$ cat src/rtl/dpdm_encode.sv
// USB full-speed transmit line encoder.
// Takes an un-stuffed payload bit stream over a valid/ready handshake. Sends
// SYNC, then the payload with bit stuffing and NRZI coding, one symbol per bit
// clock. Ends with SE0, SE0, J and releases the bus.
//
// state | meaning
// ------+-------------------------------------------------------------
// IDLE  | bus released (J, en=0); waits for send_start
// SYNC  | emitting SYNC symbols 1..7 (symbol 0 is launched from IDLE)
// DATA  | accepting payload bits, inserting stuff toggles after six ones
// STUFF | stuff toggle after a payload that ends on a run of six ones
// EOP0  | first SE0 of a normal end of packet
// EOP1  | second SE0 (the abort path enters here)
// EOP2  | final J with the bus still driven, then back to IDLE

module dpdm_encode (
   input  logic clock,
   input  logic reset_n,
   input  logic send_start,
   input  logic bit_in,
   input  logic bit_valid,
   input  logic bit_last,
   output logic bit_ready,
   output logic DP_out,
   output logic DM_out,
   output logic dpdm_en,
   output logic tx_busy,
   output logic tx_done,
   output logic tx_error
);

   typedef enum logic [2:0] {
      S_IDLE,
      S_SYNC,
      S_DATA,
      S_STUFF,
      S_EOP0,
      S_EOP1,
      S_EOP2
   } state_t;

   state_t     state, state_nx;
   logic [2:0] sync_cnt, sync_cnt_nx;
   logic [2:0] ones, ones_nx;
   logic       lvl, lvl_nx;          // current NRZI level, 1 = J
   logic       aborted, aborted_nx;  // suppresses tx_done after an underrun
   logic       dp_nx, dm_nx, en_nx, done_nx, err_nx;

   assign tx_busy = (state != S_IDLE);

   // State, line and pulse registers; reset parks the bus at J, undriven.
   always_ff @(posedge clock or negedge reset_n) begin
      if (!reset_n) begin
         state    <= S_IDLE;
         sync_cnt <= 3'd0;
         ones     <= 3'd0;
         lvl      <= 1'b1;
         aborted  <= 1'b0;
         DP_out   <= 1'b1;
         DM_out   <= 1'b0;
         dpdm_en  <= 1'b0;
         tx_done  <= 1'b0;
         tx_error <= 1'b0;
      end else begin
         state    <= state_nx;
         sync_cnt <= sync_cnt_nx;
         ones     <= ones_nx;
         lvl      <= lvl_nx;
         aborted  <= aborted_nx;
         DP_out   <= dp_nx;
         DM_out   <= dm_nx;
         dpdm_en  <= en_nx;
         tx_done  <= done_nx;
         tx_error <= err_nx;
      end
   end

   // Next state, next line symbol and the payload handshake.
   always_comb begin
      state_nx    = state;
      sync_cnt_nx = sync_cnt;
      ones_nx     = ones;
      lvl_nx      = lvl;
      aborted_nx  = aborted;
      dp_nx       = DP_out;
      dm_nx       = DM_out;
      en_nx       = dpdm_en;
      done_nx     = 1'b0;
      err_nx      = 1'b0;
      bit_ready   = 1'b0;

      case (state)
         S_IDLE: begin
            dp_nx  = 1'b1;
            dm_nx  = 1'b0;
            en_nx  = 1'b0;
            lvl_nx = 1'b1;
            if (send_start) begin
               // First SYNC bit is a raw 0: toggle from J to K.
               lvl_nx      = 1'b0;
               dp_nx       = 1'b0;
               dm_nx       = 1'b1;
               en_nx       = 1'b1;
               sync_cnt_nx = 3'd1;
               ones_nx     = 3'd0;
               aborted_nx  = 1'b0;
               state_nx    = S_SYNC;
            end
         end

         S_SYNC: begin
            // SYNC raw bits are 0000_0001; only the last one holds the level.
            if (sync_cnt == 3'd7) begin
               ones_nx  = 3'd1;
               state_nx = S_DATA;
            end else begin
               lvl_nx = ~lvl;
            end
            dp_nx       = lvl_nx;
            dm_nx       = ~lvl_nx;
            sync_cnt_nx = sync_cnt + 3'd1;
         end

         S_DATA: begin
            if (ones == 3'd6) begin
               lvl_nx  = ~lvl;
               ones_nx = 3'd0;
               dp_nx   = lvl_nx;
               dm_nx   = ~lvl_nx;
            end else begin
               bit_ready = 1'b1;
               if (bit_valid) begin
                  if (bit_in) begin
                     ones_nx = ones + 3'd1;
                  end else begin
                     lvl_nx  = ~lvl;
                     ones_nx = 3'd0;
                  end
                  dp_nx = lvl_nx;
                  dm_nx = ~lvl_nx;
                  if (bit_last) begin
                     state_nx = (bit_in && ones == 3'd5) ? S_STUFF : S_EOP0;
                  end
               end else begin
                  // Underrun: first SE0 now, then join the normal EOP tail.
                  dp_nx      = 1'b0;
                  dm_nx      = 1'b0;
                  err_nx     = 1'b1;
                  aborted_nx = 1'b1;
                  state_nx   = S_EOP1;
               end
            end
         end

         S_STUFF: begin
            lvl_nx   = ~lvl;
            ones_nx  = 3'd0;
            dp_nx    = lvl_nx;
            dm_nx    = ~lvl_nx;
            state_nx = S_EOP0;
         end

         S_EOP0: begin
            dp_nx    = 1'b0;
            dm_nx    = 1'b0;
            state_nx = S_EOP1;
         end

         S_EOP1: begin
            dp_nx    = 1'b0;
            dm_nx    = 1'b0;
            state_nx = S_EOP2;
         end

         S_EOP2: begin
            dp_nx    = 1'b1;
            dm_nx    = 1'b0;
            en_nx    = 1'b1;
            done_nx  = ~aborted;
            state_nx = S_IDLE;
         end

         default: begin
            state_nx = S_IDLE;
         end
      endcase
   end

endmodule

$ cat config.mk
export PLATFORM = asap7
export DESIGN_NAME = dpdm_encode
export DESIGN_NICKNAME = d
export VERILOG_FILES = /design/src/rtl/dpdm_encode.sv
export SDC_FILE = /design/constraint.sdc
export NUM_CORES = 1
export LEC_CHECK = 0
export BUFFER_PORTS_ARGS = -buffer_cell BUFx4_ASAP7_75t_R
export CAP_MARGIN = 5
export CORE_MARGIN = 1
export CORE_UTILIZATION = 29
export CORNER = TC
export DETAILED_ROUTE_END_ITERATION = 8
export GPL_TIMING_DRIVEN = 0
export PLACE_DENSITY = 0.57
export SYNTH_ARGS = -nofsm -noshare
export SYNTH_HDL_FRONTEND = slang
export SYNTH_SLANG_ARGS = --single-unit
export TNS_END_PERCENT = 100
$ cat constraint.sdc
# times in ps, capacitances in fF
create_clock -name clock -period 292 [get_ports clock]
set_input_delay 58.4 -clock clock [delete_from_list [all_inputs] [get_ports clock]]
set_output_delay 58.4 -clock clock [all_outputs]
set_load 5 [all_outputs]
# --- Word-level counts from Yosys, hierarchy flattened ---
# Cells that the tools add are included.
totals:
  regBits: 16
  input_bits: 6
  wordCells: 89
op_classes:
  n_addsub: 2
  n_eq_ne: 15
  muxes: 42
  n_bitwise: 4
  reduce_logical: 16
ops:
  columns: ["op", "count"]
  rows:
  - ["$mux W3", 11]
  - ["$mux W1", 23]
  - ["$eq A3 B3 Y1 const B", 6]
  - ["$pmux W3 S6", 1]
  - ["$pmux W3 S4", 1]
  - ["$reduce_and A4 Y1", 3]
  - ["$ne A2 B2 Y1 const B", 4]
  - ["$add A3 B1 Y3 const B", 2]
  - ["$eq A3 B2 Y1 const B", 2]
  - ["$ne A3 B3 Y1 const B", 2]
  - ["$pmux W1 S6", 1]
  - ["$pmux W3 S2", 1]
  - ["$reduce_bool A2 Y1", 3]
  - ["$reduce_bool A6 Y1", 1]
  - ["$pmux W1 S5", 1]
  - ["$reduce_bool A5 Y1", 1]
  - ["$not A1 Y1", 4]
  - ["$pmux W1 S2", 2]
  - ["$pmux W1 S4", 1]
  - ["$reduce_and A2 Y1", 2]
  - ["$reduce_bool A4 Y1", 1]
  - ["$eq A3 B1 Y1 const B", 1]
  - ["$logic_not A3 Y1", 1]
  - ["$reduce_bool A3 Y1", 1]
  - ["3 further kinds", 3]

# --- Logic depth before layout (Yosys ltp) ---
# Gate-level depths: netlist of run 1.
depth:
  depth_word: 9
  ltp_mapped: 6
  ltp_nobuf: 5

# --- Least setup slack after synthesis of run 1 ---
# No wires, ideal clock.
synth_path:
  path_kind: "register to register"
  from: "reg state[2]"
  to: "reg ones[2]"
  setup_ps: 28.5
  t_arrival_ps: 229.9
  t_required_ps: 263.5
  setup_slack_ps: 33.5
  path_stages_with_launch: 7
  path_cell_list: "DFFASRHQNx1 > NAND2x1 > OR2x2 > BUFx3 > OAI21x1 > OR4x1 > AOI22x1"
synth_between:
  elab_chain_cells: 3
  elab_cells_between_ends: 10
  classes_between: "6 x eq/ne; 1 x mux; 3 x reduce/logical"
synth_lines:
  columns: ["item", "line_no", "rtl"]
  rows:
  - ["start, declared", "42", "state_t state, state_nx;"]
  - ["start signal, assigned", "65", "state <= state_nx;"]
  - ["$eq A3 B2 Y1, or another cell as far along", "92", "case (state)"]
  - ["$ne A3 B3 Y1 (no source line), or another cell as far along", null, null]
  - ["$reduce_and A4 Y1 (no source line)", null, null]
  - ["end signal, assigned", "67", "ones <= ones_nx;"]
  - ["end, declared", "44", "logic [2:0] ones, ones_nx;"]
# Several ways; a longest one is shown, not always the timed one.
# A chain may end at the register's enable or synchronous reset.

# --- Final worst setup path of run 1 ---
layout_path:
  from: "reg state[0]"
  to: "reg ones[2]"
# The elaborated chain is that of the path after synthesis.

==> reports/results.ini, run 1 <==
[placed_design]
gpl.final_weighted_congestion=0.501
pre_cts_ws_ps=12.9
detailed_place_hpwl_um=236
portBuffers=12

[clocking]
numCtsBuffers=3
ctsHtreeMaxLevel=1
path_clk_slew_ps=30
clk_latency_ps=44
tritoncts_clock_tree=built
ctsRootBufferMaster=BUFx2_ASAP7_75t_R
cts_hold_buffers=0
count_of_clock_tree_sinks=16
cts_resized=0
cts_buffer_depth=2

[setup_path]
worstSetupStartpoint=state[0]
cp.arrival_ps=311
timing.critical_path.fanout_max=10
worst_setup_path_end_kind=register
r2r-start=state[0]
startpoint_type=register
critical_path_class=reg2reg
worst_ep_required_time_ps=318

[sta]
clock-skew-final_ps=4.46
worst_slew_pin_slew_ps=65.3
fin_crit_sh_pct=97.4
setup-violations-final=0
period_minus_slack_ps=284
timing.final.hold_violations=0
maxSlewHeadroom_pct=79.6
postLayoutSetupSlackWorst_ps=7.67
fmax_ghz=3.52
maxSlewViolCount=0
hold-worst-slack_ps=12.3

[routing]
drcViolationCount=0
drt_first_iter_violations=8
finalWirelength_um=316
drt_first_pass_iters=2
routed-via-count=1235
routed_wire_length_per_instance_um=1.49
drtAntennaViolNets=0
via_density_per_instance=5.83

[finish]
layout.core_utilization_pct=37.5
layout_filler_cell_count=275
layout.nets=166
syn_to_final_growth_pct=26.4
diodes=0
post_route_cells_drive_above_1_share_pct=31.0

[run]
cap_violations=0

[yosys]
postSynthAreaPerCell_um2=0.130
synth_top_flop_cell=DFFASRHQNx1_ASAP7_75t_R
synth.distinct_cells=34
postSynthRegisterBits=16
syn_inst_count=122
synth_sequential_area_ratio_pct=38.2
synthesis.yosys.warnings=1
asyncSetResetFlopFracSynth_pct=100
mappedNetlistArea_um2=15.9

[floorplanning]
fp.dieArea_um2=88.4
die-width_um=9.40
row_count=27
design.portCount=13
die_height_um=9.40
fp.coreArea_um2=53.5
effective_utilization_at_floorplan_pct=29.7

[power]
vdd.ir_drop.worst_uv=3220
power.density_cell_area_nw_per_um2=21600
leakagePower_nw=13.8

[grt]
grt_util_all_layers_pct=4.57
global_route.overflow_total=0
grt_start_max_net_pins=17
global_route_wire_length_before_repair_um=513
via_count_of_the_first_global_routing_pass=1126

[run_status]
run_status=complete, no violations

[min_path]
timing.hold.worst.class=in2async

[stage by stage]
step	instances	instance area (um2)	TNS, ps	total power, mW
finish	212	20.1	0	0.433
global route	212	20.1	-0.508	0.451
CTS	207	19.7	0	0.423
detailed placement	203	19.3	0	0.390
global placement	203	19.3	0	0.386
floorplan	137	16.5	0	0.345
[placed cells by master (no fill, tap or decap), types with 7 or more instances in the layout]
master	instances
AND3x1_ASAP7_75t_R	8
AO21x1_ASAP7_75t_R	10
BUFx3_ASAP7_75t_R	9
BUFx4_ASAP7_75t_R	12
DFFASRHQNx1_ASAP7_75t_R	16
INVx1_ASAP7_75t_R	19
NOR2x1_ASAP7_75t_R	7
OR3x1_ASAP7_75t_R	7
TIEHIx1_ASAP7_75t_R	16
[where the power goes]
part | internal (mW) | switching [mW] | total [mW]
registers | 0.0968 | 0.0227 | 0.119
clock network | 0.0107 | 0.0203 | 0.0310
logic | 0.138 | 0.145 | 0.283
[repair_timing]
item / CTS / global route
pin swaps: 0 / 1
setup endpoints to repair: 1 / 1
setup buffers: 1 / 5
[Yosys cell counts (2+ instances only)]
cell	number	share of area [%]
AND3x1_ASAP7_75t_R	8	4.4
OR2x2_ASAP7_75t_R	5	2.8
AND4x1_ASAP7_75t_R	6	3.9
DFFASRHQNx1_ASAP7_75t_R	16	38
OR4x1_ASAP7_75t_R	3	1.9
OR3x1_ASAP7_75t_R	7	3.9
OA211x2_ASAP7_75t_R	2	1.5
AOI21x1_ASAP7_75t_R	3	2.2
OA21x2_ASAP7_75t_R	4	2.6
NAND2x1_ASAP7_75t_R	5	2.8
BUFx2_ASAP7_75t_R	3	1.4
AO21x1_ASAP7_75t_R	10	5.5
AOI211x1_ASAP7_75t_R	2	2.2
INVx1_ASAP7_75t_R	19	5.2
BUFx3_ASAP7_75t_R	3	1.7
NOR2x1_ASAP7_75t_R	7	3.9
OAI22x1_ASAP7_75t_R	2	1.8
[per-layer routing]
layer | GRT usage, % | wire [um] | up-vias
M1 | - | - | 474
M2 | 10.6 | 137 | 704
M3 | 8.78 | 151 | 53
M4 | 1.26 | 21 | 4
M5 | 1.61 | 4 | 0
M6 | 0 | 0 | 0
M7 | 0 | 0 | -
[final cells by class]
cell class	count	area, um2	share of cell area (%)
multi-input combinational	78	8.27	41.1
sequential	16	6.07	30.2
timing repair buffer	18	1.75	8.71
tap	54	1.57	7.84
inverter	20	0.889	4.43
tie	16	0.700	3.48
buffer	7	0.627	3.12
clock buffer	3	0.219	1.09
[worst paths after layout]
path | to | slack, ps | depth (start not counted)
worst min register to register | aborted | 60 | 1
min in group clock | aborted | 53 | 3
worst max register to register | ones[2] | 8 | 8
max in group asynchronous | lvl | 245 | 1
worst max-delay path | ones[2] | 8 | 8
worst min-delay path | tx_done | 12 | 1
[sequential cells by signal (all words and copies together) (netlist names)]
signal / flops
aborted: 1
sync_cnt: 3
lvl: 1
DP_out: 1
DM_out: 1
ones: 3
state: 3
dpdm_en: 1
tx_error: 1
tx_done: 1
[critical path: stages (launching register included)]
cell                     delay [ps]
DFFASRHQNx1_ASAP7_75t_R          66
BUFx3_ASAP7_75t_R                23
BUFx3_ASAP7_75t_R                17
INVx1_ASAP7_75t_R                16
AND3x1_ASAP7_75t_R               24
BUFx6f_ASAP7_75t_R               22
AO21x1_ASAP7_75t_R               35
OR4x1_ASAP7_75t_R                45
AOI22x1_ASAP7_75t_R              17
[cell families (layout without fill, tap and decap cells)]
logic type | after synthesis | in the layout | synth area share [%]
simple gates | 46 | 46 | 27.6
compound gates | 30 | 30 | 22.3
buf+inv | 27 | 48 | 9.54
flops | 16 | 16 | 38.2
xor+xnor | 2 | 2 | 2.11
other cells | 1 | 16 | 0.275
No activity file was read; power rests on OpenSTA's default activity.
==> inputs of run 2 (changes only) <==
Settings changed: MAX_ROUTING_LAYER set to M5.
==> run 2 against run 1 <==
Wire length shrank 0.32%. Die area is the same. Global-route usage grew 1.4 points. Sequential share of layout area grew 0.13 points. Worst hold slack gained 0.61 ps. Setup slack gained 2.2 ps. Count of clock-buffer cells in the layout is the same. Utilization shrank 0.16 points. Cell count shrank 0.47%. Critical endpoint is now bit_ready. Highest routed layer unchanged.
==> reports/results.ini, run 2 (synthesis gave the netlist of run 1 again) <==
[routing]
drtAntennaViolNets=0  ; unchanged
drcViolationCount=0  ; unchanged
routed_wire_length_per_instance_um=1.49  ; +0.16%
drt_first_iter_violations=24  ; +16
finalWirelength_um=315  ; -0.32%
routed-via-count=1242  ; +0.57%
via_density_per_instance=5.89  ; +1.0%
drt_first_pass_iters=3  ; +1

[clocking]
cts_buffer_depth=2  ; unchanged
path_clk_slew_ps=30  ; about the same
cts_resized=0  ; unchanged
cts_hold_buffers=0  ; unchanged
ctsRootBufferMaster=BUFx2_ASAP7_75t_R
count_of_clock_tree_sinks=16  ; unchanged
numCtsBuffers=3  ; unchanged
clk_latency_ps=44  ; about the same
tritoncts_clock_tree=built
ctsHtreeMaxLevel=1  ; unchanged

[finish]
diodes=0  ; unchanged
layout_filler_cell_count=277  ; +0.73%
reg_top3=ones: 3 flops, state: 3 flops, sync_cnt: 3 flops
layout.nets=165  ; -0.60%
layout.core_utilization_pct=37.4  ; -0.16 points
layoutNonFillerInstCount=211  ; -0.47%
regArea_um2=6.07  ; unchanged
post_route_cells_drive_above_1_share_pct=30.6  ; -0.44 points
final_area_um2=20.0  ; -0.44%
layout.cells.most_common_list=INVx1_ASAP7_75t_R, DFFASRHQNx1_ASAP7_75t_R, TIEHIx1_ASAP7_75t_R
most_common_cell_after_layout_fill_and_taps_aside=INVx1_ASAP7_75t_R
multi_input_comb_area_um2=8.27  ; unchanged
syn_to_final_growth_pct=25.9

[min_path]
timing.hold.worst.class=in2async

[grt]
via_count_of_the_first_global_routing_pass=1127  ; +0.089%
grt_util_all_layers_pct=5.95  ; +1.4 points
grt_start_max_net_pins=17  ; unchanged
global_route.overflow_total=0  ; unchanged
global_route_wire_length_before_repair_um=512  ; -0.19%

[floorplanning]
design.portCount=13  ; unchanged
die-width_um=9.40  ; unchanged
effective_utilization_at_floorplan_pct=29.7  ; unchanged
die_height_um=9.40  ; unchanged
fp.dieArea_um2=88.4  ; unchanged
fp.coreArea_um2=53.5  ; unchanged
row_count=27  ; unchanged

[setup_path]
timing.critical_path.fanout_max=5  ; -5
timing.critical_path.slowest_cell_delay_ps=79  ; +13 ps
worst_setup_path_end_kind=output pin
cp.buffers_inverters=1  ; -3
startpoint_type=register
cpMaxStageDelayCell=DFFASRHQNx1_ASAP7_75t_R
worst_ep_required_time_ps=234  ; -85 ps
cp.arrival_ps=224  ; -87 ps
top_delay_family_on_crit_path=flip-flops
critical_path_class=reg2out
path_cells=NOR2x2, NAND2x1, AND2x2, BUFx4

[sta]
setup-violations-final=0  ; unchanged
maxSlewHeadroom_pct=79.5  ; -0.11 points
hold-worst-slack_ps=12.9  ; +0.609 ps
period_minus_slack_ps=282  ; -2.22 ps
postLayoutSetupSlackWorst_ps=9.89  ; +2.22 ps
grt_setup_unrepaired=false
fin_crit_sh_pct=96.6  ; -0.76 points
worst_slew_pin_slew_ps=65.6  ; +0.346 ps
clock-skew-final_ps=4.67  ; +0.208 ps
setup-tns-final_ps=0  ; unchanged
timing.final.hold_violations=0  ; unchanged
maxSlewViolCount=0  ; unchanged
fmax_ghz=3.54  ; +0.79%

[placed_design]
portBuffers=12  ; unchanged
dpl_cell_area_um2=19.3  ; unchanged
detailed_place_hpwl_um=236  ; unchanged
gpl.final_weighted_congestion=0.515  ; +2.7%
placed_cells=203  ; unchanged
pre_cts_ws_ps=12.8  ; -0.0318 ps

[run]
cap_violations=0  ; unchanged

[power]
leakagePower_nw=13.7  ; -0.74%
power_mw=0.430  ; -0.70%
vdd.ir_drop.worst_uv=3220  ; -0.17%
power.density_cell_area_nw_per_um2=21500  ; -0.27%

[run_status]
run_status=complete, no violations

-- run 2: cell count changes in the layout (fill, tap and decap cells not counted) --
cell / before / now
BUFx3_ASAP7_75t_R: 9 / 8
-- run 2: final cells by class --
type | count | area share [%]
tie | 16 | 3.50
buffer | 7 | 3.13
sequential | 16 | 30.3
inverter | 20 | 4.45
timing repair buffer | 17 | 8.31
tap | 54 | 7.87
multi-input combinational | 78 | 41.3
clock buffer | 3 | 1.09
-- run 2: per-layer routing --
layer  global-route usage [%]  routed length, um  part of all wire, %  vias up
M7                          -                  0                    0        -
M6                          -                  0                    0        0
M5                       1.61                  7                  2.2        0
M4                       1.12                 18                  5.7        7
M3                       8.78                146                   46       47
M2                       10.8                143                   45      716
M1                          -                  -                    -      472
-- run 2: worst paths after layout --
check                      startpoint         to  slack (ps)  depth (start not counted)
max reg2reg                  state[0]    ones[2]          23                          7
min in group clock         send_start    aborted          53                          3
max in group asynchronous     reset_n        lvl         245                          1
max                           ones[1]  bit_ready          10                          4
min reg2reg                   aborted    aborted          60                          1
min                           reset_n    tx_done          13                          1
-- run 2: where the power goes --
group,total [mW],leakage (nW),switching (mW),internal (mW)
Combinational,0.280,10.9,0.145,0.135
Sequential,0.119,2.64,0.0227,0.0968
Clock,0.0309,0.205,0.0201,0.0107
Total,0.430,13.7,0.188,0.243
-- run 2: repair_timing --
| action | CTS | global route |
|---|---|---|
| endpoints found under the hold margin | 0 | 0 |
| pin swaps | 0 | 1 |
| setup buffers | 2 | 3 |
| setup endpoints to repair | 1 | 1 |
==> inputs of run 3 (changes only) <==
Settings changed: CTS_BUF_LIST set to BUFx2_ASAP7_75t_R BUFx4_ASAP7_75t_R BUFx8_ASAP7_75t_R, PLACE_DENSITY 0.57 to 0.53.
==> run 3 against run 2 <==
Combinational power about the same. Register-to-register slack better by 5 ps. Worst hold slack better by 0.69 ps. Fmax about the same. Sequential power about the same. Highest routed layer unchanged.
==> reports/results.ini, run 3 (synthesis gave the netlist of run 1 again) <==
[run_status]
run_status=complete, no violations

[clocking]
ctsHtreeMaxLevel=1  ; unchanged
cts_buffer_depth=2  ; unchanged
ctsRootBufferMaster=BUFx2_ASAP7_75t_R
tritoncts_clock_tree=built
numCtsBuffers=3  ; unchanged
clk_latency_ps=44  ; about the same
path_clk_slew_ps=29  ; about the same
count_of_clock_tree_sinks=16  ; unchanged

[power]
leakagePower_nw=13.7  ; -0.29%
vdd.ir_drop.worst_uv=2900  ; -9.8%
power.density_cell_area_nw_per_um2=21500  ; -0.12%

[finish]
layout_filler_cell_count=270  ; -2.5%
regArea_um2=6.07  ; unchanged
multi_input_comb_area_um2=8.27  ; unchanged
post_route_cells_drive_above_1_share_pct=30.6  ; unchanged
layout.nets=165  ; unchanged
syn_to_final_growth_pct=25.9  ; unchanged
most_common_cell_after_layout_fill_and_taps_aside=INVx1_ASAP7_75t_R
diodes=0  ; unchanged
layoutNonFillerInstCount=211  ; unchanged
final_area_um2=20.0  ; unchanged
layout.cells.most_common_list=INVx1_ASAP7_75t_R, DFFASRHQNx1_ASAP7_75t_R, TIEHIx1_ASAP7_75t_R
reg_top3=ones: 3 flops, state: 3 flops, sync_cnt: 3 flops

[placed_design]
placed_cells=203  ; unchanged
detailed_place_hpwl_um=237  ; +0.72%
portBuffers=12  ; unchanged
gpl.final_weighted_congestion=0.518  ; +0.72%
pre_cts_ws_ps=14.1  ; +1.28 ps
dpl_cell_area_um2=19.3  ; unchanged

[grt]
global_route_wire_length_before_repair_um=535  ; +4.5%
grt_start_max_net_pins=17  ; unchanged
via_count_of_the_first_global_routing_pass=1145  ; +1.6%
global_route.overflow_total=0  ; unchanged
grt_util_all_layers_pct=6.12  ; +0.17 points

[sta]
clock-skew-final_ps=3.59  ; -1.08 ps
period_minus_slack_ps=282  ; -0.112 ps
setup-violations-final=0  ; unchanged
setup-tns-final_ps=0  ; unchanged
fmax_ghz=3.55  ; about the same
fin_crit_sh_pct=96.6  ; about the same
maxSlewHeadroom_pct=79.9  ; +0.37 points
timing.final.hold_violations=0  ; unchanged
grt_setup_unrepaired=false
worst_slew_pin_slew_ps=64.4  ; -1.18 ps
hold-worst-slack_ps=13.6  ; +0.690 ps
maxSlewViolCount=0  ; unchanged
postLayoutSetupSlackWorst_ps=10.0  ; +0.112 ps

[routing]
drtAntennaViolNets=0  ; unchanged
drt_first_pass_iters=4  ; +1
via_density_per_instance=5.69  ; -3.3%
drt_first_iter_violations=16  ; -33%
wl_m2_um=130  ; -9.1%
routed_wire_length_per_instance_um=1.47  ; -1.3%
wl_m3_um=149  ; +2.1%
routed-via-count=1201  ; -3.3%
drcViolationCount=0  ; unchanged
finalWirelength_um=311  ; -1.3%
detailroute.wirelength.m4_um=26  ; +44%

[run]
cap_violations=0  ; unchanged

[setup_path]
cp.arrival_ps=224  ; about the same
r2r-start=state[0]
worst_setup_path_end_kind=output pin
startpoint_type=register
critical_path_class=reg2out
timing.critical_path.fanout_max=5  ; unchanged
path_cells=NOR2x2, NAND2x1, AND2x2, BUFx4
worst_ep_required_time_ps=234  ; about the same
worstSetupStartpoint=ones[2]
cpMaxStageDelayCell=DFFASRHQNx1_ASAP7_75t_R
timing.critical_path.slowest_cell_delay_ps=78  ; about the same

[floorplanning]
fp.coreArea_um2=53.5  ; unchanged
die-width_um=9.40  ; unchanged
row_count=27  ; unchanged
design.portCount=13  ; unchanged
fp.dieArea_um2=88.4  ; unchanged
die_height_um=9.40  ; unchanged
effective_utilization_at_floorplan_pct=29.7  ; unchanged

[min_path]
timing.hold.worst.class=in2async

==> run 3: cell counts in the layout (fill, tap and decap cells not counted) <==
Identical to the previous run, type by type.
==> run 3: repair_timing <==
item                       4_1_cts  5_1_grt
hold buffers                     0        0
gates resized for setup          0        0
pin swaps                        0        2
setup endpoints to repair        1        1
setup buffers                    2        3
==> run 3: critical path: cells and delay by family, from the launching register on <==
kind | cells | cell delay (ps)
flops | 1 | 78
buf+inv | 1 | 28
simple gates | 3 | 72
==> run 3: final timing paths <==
| kind | end | slack, ps | cells past startpoint |
|---|---|---|---|
| max reg2reg | ones[2] | 28 | 7 |
| min | aborted | 14 | 1 |
| min reg2reg | aborted | 60 | 1 |
| max | bit_ready | 10 | 4 |
| min in group clock | aborted | 54 | 3 |
| max in group asynchronous | lvl | 245 | 1 |
==> run 3: power breakdown <==
part | internal (mW) | switching (mW)
Combinational | 0.136 | 0.143
Clock | 0.0107 | 0.0204
Sequential | 0.0967 | 0.0228
Total | 0.243 | 0.187
==> run 3: area by class of cell <==
cell class / count / area share (%)
multi-input cells: 78 / 41.3
inverters: 20 / 4.45
repair buffers: 17 / 8.31
plain buffers: 7 / 3.13
flip-flops and latches: 16 / 30.3
clock buffers: 3 / 1.09
well taps: 54 / 7.87
tie cells: 16 / 3.50
==> run 3: metrics by stage <==
step	power, mW	utilization [%]
after global routing	0.450	37.4
after CTS	0.427	36.9
after detailed placement	0.390	36.1
after global placement	0.387	36.1
after floorplan	0.345	-
final	0.430	37.4
==> run 3: metal layers <==
layer / global-route usage, % / share of wire, % / up-vias
M2: 11.2 / 42 / 670
M7: - / 0 / -
M1: - / - / 472
M3: 9.14 / 48 / 52
M4: 1.40 / 8.4 / 7
M6: - / 0 / 0
M5: 1.17 / 1.3 / 0
